<file path="config.mk">
export PLATFORM = asap7
export DESIGN_NAME = instr_encoder_loader
export DESIGN_NICKNAME = d
export VERILOG_FILES = /design/src/rtl/instr_encoder_loader.sv
export SDC_FILE = /design/constraint.sdc
export NUM_CORES = 1
export LEC_CHECK = 0
export CAP_MARGIN = 20
export CORE_MARGIN = 1.2
export CORE_UTILIZATION = 63
export CORNER = BC
export CTS_CLUSTER_DIAMETER = 40
export DETAILED_ROUTE_END_ITERATION = 8
export DONT_BUFFER_PORTS = 1
export HOLD_SLACK_MARGIN = 15.0
export PLACE_DENSITY_LB_ADDON = 0.1
export SYNTH_ARGS = -nofsm -noshare
export SYNTH_HDL_FRONTEND = slang
export SYNTH_SLANG_ARGS = --single-unit
</file>
<file path="constraint.sdc">
# times in ps, capacitances in fF
create_clock -name clk -period 265 [get_ports clk]
set_input_delay 53 -clock clk [delete_from_list [all_inputs] [get_ports clk]]
set_output_delay 53 -clock clk [all_outputs]
set_load 5 [all_outputs]
</file>
<file path="src/rtl/instr_encoder_loader.sv">
// Instruction encoder/loader: packs symbolic MIPS fields into 32-bit words,
// streams them into instruction memory, and appends a self-jump halt word.
module instr_encoder_loader #(
    parameter int ADDR_W    = 8,
    parameter int BASE_ADDR = 0
) (
    input  logic              clk,
    input  logic              rst,
    input  logic              in_valid,
    output logic              in_ready,
    input  logic [3:0]        in_kind,
    input  logic [4:0]        in_rs,
    input  logic [4:0]        in_rt,
    input  logic [4:0]        in_rd,
    input  logic [4:0]        in_shamt,
    input  logic [5:0]        in_funct,
    input  logic [15:0]       in_imm,
    input  logic [25:0]       in_target,
    input  logic              finish,
    input  logic              restart,
    output logic              mem_we,
    output logic [ADDR_W-1:0] mem_addr,
    output logic [31:0]       mem_wdata,
    output logic [ADDR_W:0]   count,
    output logic              full,
    output logic              done,
    output logic              err_illegal
);

    localparam int DEPTH = 1 << ADDR_W;
    localparam logic [ADDR_W:0]   LAST_SLOT = (ADDR_W+1)'(DEPTH - 1);
    localparam logic [ADDR_W-1:0] PTR_ONE   = ADDR_W'(1);
    localparam logic [ADDR_W:0]   CNT_ONE   = (ADDR_W+1)'(1);

    typedef enum logic {LOAD, DONE} state_t;

    state_t              state, stateNext;
    logic [ADDR_W-1:0]   wrPtr, wrPtrNext;
    logic [ADDR_W:0]     cnt, cntNext;
    logic                memWeNext;
    logic [ADDR_W-1:0]   memAddrNext;
    logic [31:0]         memWdataNext;
    logic                errNext;
    logic [31:0]         encWord;
    logic                encLegal;
    logic [ADDR_W-1:0]   slotAddr;
    logic [25:0]         haltTarget;

    assign slotAddr   = ADDR_W'(BASE_ADDR) + wrPtr;
    assign haltTarget = 26'(BASE_ADDR) + 26'(wrPtr);
    assign full       = (cnt == LAST_SLOT);
    assign count      = cnt;
    assign done       = (state == DONE);
    assign in_ready   = (state == LOAD) && !full && !finish;

    // Field packing for the supported opcode set; kinds 8..15 are flagged illegal.
    always_comb begin
        encWord  = '0;
        encLegal = 1'b1;
        case (in_kind)
            4'd0:    encWord = {6'b000000, in_rs, in_rt, in_rd, in_shamt, in_funct};
            4'd1:    encWord = {6'b000010, in_target};
            4'd2:    encWord = {6'b000100, in_rs, in_rt, in_imm};
            4'd3:    encWord = {6'b000101, in_rs, in_rt, in_imm};
            4'd4:    encWord = {6'b001000, in_rs, in_rt, in_imm};
            4'd5:    encWord = {6'b001100, in_rs, in_rt, in_imm};
            4'd6:    encWord = {6'b100011, in_rs, in_rt, in_imm};
            4'd7:    encWord = {6'b101011, in_rs, in_rt, in_imm};
            default: encLegal = 1'b0;
        endcase
    end

    // Next-state and write-port logic; finish takes priority over a pending accept.
    always_comb begin
        stateNext    = state;
        wrPtrNext    = wrPtr;
        cntNext      = cnt;
        memWeNext    = 1'b0;
        memAddrNext  = mem_addr;
        memWdataNext = mem_wdata;
        errNext      = err_illegal;
        case (state)
            LOAD: begin
                if (finish) begin
                    memWeNext    = 1'b1;
                    memAddrNext  = slotAddr;
                    memWdataNext = {6'b000010, haltTarget};
                    wrPtrNext    = wrPtr + PTR_ONE;
                    cntNext      = cnt + CNT_ONE;
                    stateNext    = DONE;
                end else if (in_valid && in_ready) begin
                    if (encLegal) begin
                        memWeNext    = 1'b1;
                        memAddrNext  = slotAddr;
                        memWdataNext = encWord;
                        wrPtrNext    = wrPtr + PTR_ONE;
                        cntNext      = cnt + CNT_ONE;
                    end else begin
                        errNext = 1'b1;
                    end
                end
            end
            DONE: begin
                if (restart) begin
                    stateNext = LOAD;
                    wrPtrNext = '0;
                    cntNext   = '0;
                    errNext   = 1'b0;
                end
            end
            default: stateNext = LOAD;
        endcase
    end

    // State and registered outputs; async reset drops an in-flight strobe immediately.
    always_ff @(posedge clk or posedge rst) begin
        if (rst) begin
            state       <= LOAD;
            wrPtr       <= '0;
            cnt         <= '0;
            mem_we      <= 1'b0;
            mem_addr    <= '0;
            mem_wdata   <= '0;
            err_illegal <= 1'b0;
        end else begin
            state       <= stateNext;
            wrPtr       <= wrPtrNext;
            cnt         <= cntNext;
            mem_we      <= memWeNext;
            mem_addr    <= memAddrNext;
            mem_wdata   <= memWdataNext;
            err_illegal <= errNext;
        end
    end

endmodule

</file>
==> summary.txt, run 1 <==
Final setup vio count: 0
Most frequent cells in the layout: 65 x INVx1, 59 x DFFASRHQNx1, 59 x TIEHIx1
Root buffer cell: BUFx2
Die height: 11.1 microns
P_sw: 364 uW
DRT Pass-1 Iters: 4
Most common cell after layout, fill and taps aside: INVx1
YS warnings: 1
Register area share after synthesis: 46.5%
Nature of the critical path endpoint: primary output
Worst-Skew Late Latency: 45 ps
Placement Rows: 31
Critical path class: reg -> out
Count of cell types in the netlist: 29
Final net count: 494
Crit-path cells: OR5x2 -> OR3x2 -> INVx1
CP Launch Type: register
Final Cycle Share: 96.6%
Post-Route WL: 1150 microns
Gr usage total: 11.1%
CP max FO: 6
Overall power: 905 uW
CTS Buf Count: 9
Pre-CTS WS: 25.9 ps
Number of synthesized register bits: 59
Largest net degree at the start of global routing: 60
WL M3: 496 microns
Max Transition Viols Final: 0
Post-DP Area: 51.7 sq um
RSZ-0062 raised after global routing: false
Fin cells: 482
CTS tree: built
Setup total negative slack: 0 ps
Routed wl M4: 217 microns
Final Cell Area: 53.6 sq um
First-pass GRT wire length: 1740 microns
Via count: 3,845
Core area: 72.8 sq um
Vias per inst: 7.98
WL M2: 336 microns
TritonCTS Sinks: 59
Worst path bufs/invs: 1
Worst slew pin tran: 189 ps
I/O pin count: 131
CP max-delay cell: DFFASRHQNx1
Sw Share: 40.2%
Clock transition at path regs: 22 ps
P_int: 541 uW
Cells after Synth: 356
Power density over the cells: 16,900 nW/um^2
Die Width: 11.1 microns
Comb pwr share: 36.1%
Placer Congestion: 0.576
Netlist Area Pre-Place: 48.1 sq um
Critical path's largest stage delay: 52 ps
Die area: 124 sq um
Outcome: complete, no violations
Achievable Freq: 3910 MHz
First DRT Iteration DRCs: 210
Post-DR wirelength/cell: 2.38 microns
Sequential group share of total power: 37.5%
Slew margin rel.: 40.9%
Overflow left after global routing: 0
Layout cell share with drive strength beyond 1: 16.4%
Delay-heaviest family, CP: simple AND/OR/NAND/NOR gates
Post-route clock skew: 3.92 ps
DRC Markers: 0
# H-tree levels: 3
P&R area growth vs syn: 11.4%
Hold Path Class: in -> reg
Synthesized area per cell: 0.135 sq um
Vias in the first global route: 3,438
Detail Route Antenna Nets: 0
Number of antenna cells inserted: 0
Setup ws final: 8.98 ps
Bufs on Longest Clock Path: 2
Port Buf Inserts: 0
Final Hold Vio Count: 0
Peak VDD IR: 4.60 mV
Worst endpoint required time: 212 ps
Static leakage: 0.0243 uW
Critical path arrival: 203 ps
Detailed placement HPWL: 858 microns
Inst Count DP: 463
Max cap viols: 0
Final period demand of the worst path: 256 ps
Clk pwr share: 26.4%
Starting Density: 66.1%
==> Yosys cell counts <==
cell type,count,area share [%]
INVx1,66,6.0
DFFASRHQNx1,59,46
AO21x1,48,8.7
AND3x1,34,6.2
AO32x1,26,6.3
BUFx2,21,3.2
NAND2x1,13,2.4
AO221x1,12,3.6
OA21x2,12,2.5
OR3x1,11,2.0
AND2x2,10,1.8
AO222x2,8,2.9
NOR2x1,7,1.3
AND4x1,6,1.3
OAI21x1,4,0.97
AOI21x1,3,0.73
OA211x2,2,0.48
OR2x2,2,0.36
OR4x1,2,0.42
AND5x1,1,0.24
AO211x2,1,0.48
AOI211x1,1,0.36
BUFx3,1,0.18
BUFx6f,1,0.30
INVx3,1,0.15
OR3x2,1,0.21
OR5x1,1,0.24
TIEHIx1,1,0.091
TIELOx1,1,0.091
==> path summary, 6_finish.rpt <==
kind | from | depth (start not counted) | slack [ps] | to
min in group asynchronous | rst | 1 | 38 | mem_addr[6]
max | count[2] | 3 | 9 | full
min | in_kind[2] | 2 | 17 | mem_wdata[29]
min reg2reg | wrPtr[5] | 1 | 46 | wrPtr[5]
max in group asynchronous | rst | 1 | 194 | mem_wdata[26]
max reg2reg | count[2] | 6 | 31 | mem_wdata[26]
==> per-stage QoR <==
step,hold slack (ps),util [%]
floorplan,42.1,-
global placement,43.6,71.1
detailed placement,44.7,71.1
CTS,15.9,73.4
global route,15.0,73.7
finish,16.9,73.7
==> power groups by stage <==
stage	registers [uW]	logic (uW)	clock network [uW]
final	339	327	239
after global routing	343	341	247
after CTS	339	325	236
after detailed placement	351	312	0
after global placement	350	310	0
after floorplan	346	289	0
==> logic make-up (layout without fill, tap and decap cells) <==
group,count (synthesis),after routing,synth area share [%]
flops,59,59,46.5
compound gates,117,117,27.1
simple gates,88,88,16.4
other cells,2,60,0.182
buf+inv,90,96,9.82
==> final cells by class <==
class	count	area, sq um
clock inverter	1	0.0729
inverter	67	2.97
tie	60	2.62
multi-input combinational	205	21.0
fill	414	19.2
clock buffer	13	1.37
timing repair buffer	15	1.40
sequential	59	22.4
tap	62	1.81
==> per-layer routing <==
metal | GRT usage (%) | vias to the layer above | share of wire, %
M7 | 0 | - | 0
M6 | 0 | 0 | 0
M5 | 5.35 | 0 | 8.4
M4 | 5.36 | 86 | 19
M3 | 19.9 | 448 | 43
M2 | 24.3 | 1983 | 29
M1 | - | 1328 | -
==> what timing repair did <==
item	CTS	global route
resized for setup	0	2
endpoints found under the setup margin	2	2
pin swaps	0	0
hold endpoints to repair	1	1
setup buffers	2	1
hold buffers	1	1
==> registers in the layout, summed over array words and instances, names as in the netlist <==
register,cells
mem_wdata,31
wrPtr,8
count,9
mem_we,1
done,1
err_illegal,1
mem_addr,8
==> worst register-to-register path, stage delays in order, from the launching register on <==
cell and delay, ps:
DFFASRHQNx1 52, OR5x2 46, OR3x2 34, NAND2x1 15, BUFx3 32, AND3x1 28, AO21x1 12
Power figures use the tool's default switching activity.
==> run 2, diff against run 1 <==
- clock period: 265 -> 250 ps (I/O delays scaled with it)
==> summary.txt, run 2 (synthesis gave the netlist of run 1 again) <==
Outcome: complete, no violations
DRC Markers: 0
Most frequent cells in the layout: 65 x INVx1, 59 x DFFASRHQNx1, 59 x TIEHIx1
Worst slew pin tran: 90.9 ps
Largest register FFs: 31
Die area: 124 sq um
Nature of the critical path endpoint: primary output
Placer Congestion: 0.586
CTS Buf Count: 9
Core area: 72.8 sq um
Port Buf Inserts: 0
M2 global-route usage: 24.9%
First-pass GRT wire length: 1740 microns
Worst-Skew Late Latency: 48 ps
DRT Pass-1 Iters: 4
Bufs on Longest Clock Path: 2
WL M3: 527 microns
Hold Path Class: in -> reg
Setup total negative slack: 0 ps
I/O pin count: 131
Placement Rows: 31
Reg with most FFs: mem_wdata
Layout cell share with drive strength beyond 1: 20.4%
Vias in the first global route: 3,387
Post-route clock skew: 5.03 ps
GR Util M3: 20.2%
Overflow left after global routing: 0
GRT busiest layer: M2
Critical path's largest stage delay: 53 ps
CP Launch Type: register
Post-DR wirelength/cell: 2.36 microns
CP max FO: 4
Critical path arrival: 195 ps
TritonCTS Sinks: 59
Achievable Freq: 4080 MHz
Max Transition Viols Final: 0
RSZ-0062 raised after global routing: false
Final Core Density: 76.0%
Worst endpoint required time: 200 ps
Detail Route Antenna Nets: 0
Clock transition at path regs: 26 ps
Worst r2r src: count[1]
Detailed placement HPWL: 876 microns
Number of antenna cells inserted: 0
P&R area growth vs syn: 14.9%
Final net count: 514
WL M2: 361 microns
Final Cycle Share: 98.1%
# H-tree levels: 3
Hold_sp: in_target[2]
Final setup vio count: 0
Root buffer cell: BUFx2
Final period demand of the worst path: 245 ps
Die height: 11.1 microns
Vias per inst: 7.86
Most common cell after layout, fill and taps aside: INVx1
Crit-path cells: OR5x1 -> OR3x2 -> AND3x4
M4 Track Usage GR: 5.04%
First DRT Iteration DRCs: 157
Slew margin rel.: 71.6%
Peak VDD IR: 5.20 mV
Overall power: 976 uW
Post-Route WL: 1190 microns
Max cap viols: 0
Routed wl M4: 204 microns
CTS tree: built
Via count: 3,960
CP max-delay cell: DFFASRHQNx1
Largest net degree at the start of global routing: 34
Critical path class: reg -> out
Die Width: 11.1 microns
Final Hold Vio Count: 0
Starting Density: 66.1%
Power density over the cells: 17,700 nW/um^2
Delay-heaviest family, CP: simple AND/OR/NAND/NOR gates
Critical Path Start: count[1]
Static leakage: 0.0254 uW
Gr usage total: 11.1%
Worst path bufs/invs: 0
run 2: power by group:
group	switching, uW	internal (uW)
clock	138	122
sequential	38.5	324
combinational	224	130
run 2: cell type report:
cell class                      instances  area [sq um]
Clock inverter                          3         0.233
Clock buffer                           13          1.31
Fill cell                             370          17.5
Tap cell                               62          1.81
Tie cell                               60          2.62
Multi-Input combinational cell        205          21.1
Timing Repair Buffer                   35          2.92
Sequential cell                        59          22.4
Inverter                               67          2.97
run 2: final timing paths:
kind	to	slack (ps)	cells after the start
max in group asynchronous	count[7]	168	3
worst min-delay path	mem_wdata[2]	16	2
worst min register to register	wrPtr[5]	45	1
worst max-delay path	in_ready	5	3
worst max register to register	mem_wdata[20]	14	7
min in group asynchronous	mem_wdata[19]	19	2
run 2: timing repair:
item                                    in CTS  in global routing
cloned                                       0                  0
pin swaps                                    3                  0
hold buffers                                 7                 11
setup buffers                                1                  3
gates resized for setup                      2                  0
endpoints found under the setup margin       2                  2
hold endpoints to repair                    32                 11
run 2: routing by layer:
metal | vias to the layer above | share of wire [%]
M1 | 1370 | -
M2 | 2045 | 30
M3 | 450 | 44
M4 | 95 | 17
M5 | 0 | 7.9
M6 | 0 | 0
M7 | - | 0
run 2: worst reg2reg max path: cells and delay by family, from the launching register on:
kind,cells,stage delay (ps)
AO/OA/AOI/OAI,1,12
AND/OR/NAND/NOR,4,108
flip-flops,1,53
buffers and inverters,2,49
run 2: stage by stage:
step,hold WS [ps],std cells,worst slack [ps],instance area [sq um]
6_report,16.4,504,4.64,55.3
5_1_grt,15.0,504,1.70,55.3
2_1_floorplan,42.1,414,14.6,50.7
3_5_place_dp,44.5,466,27.6,52.0
4_1_cts,15.3,490,2.72,54.2
3_3_place_gp,43.5,466,31.7,52.0
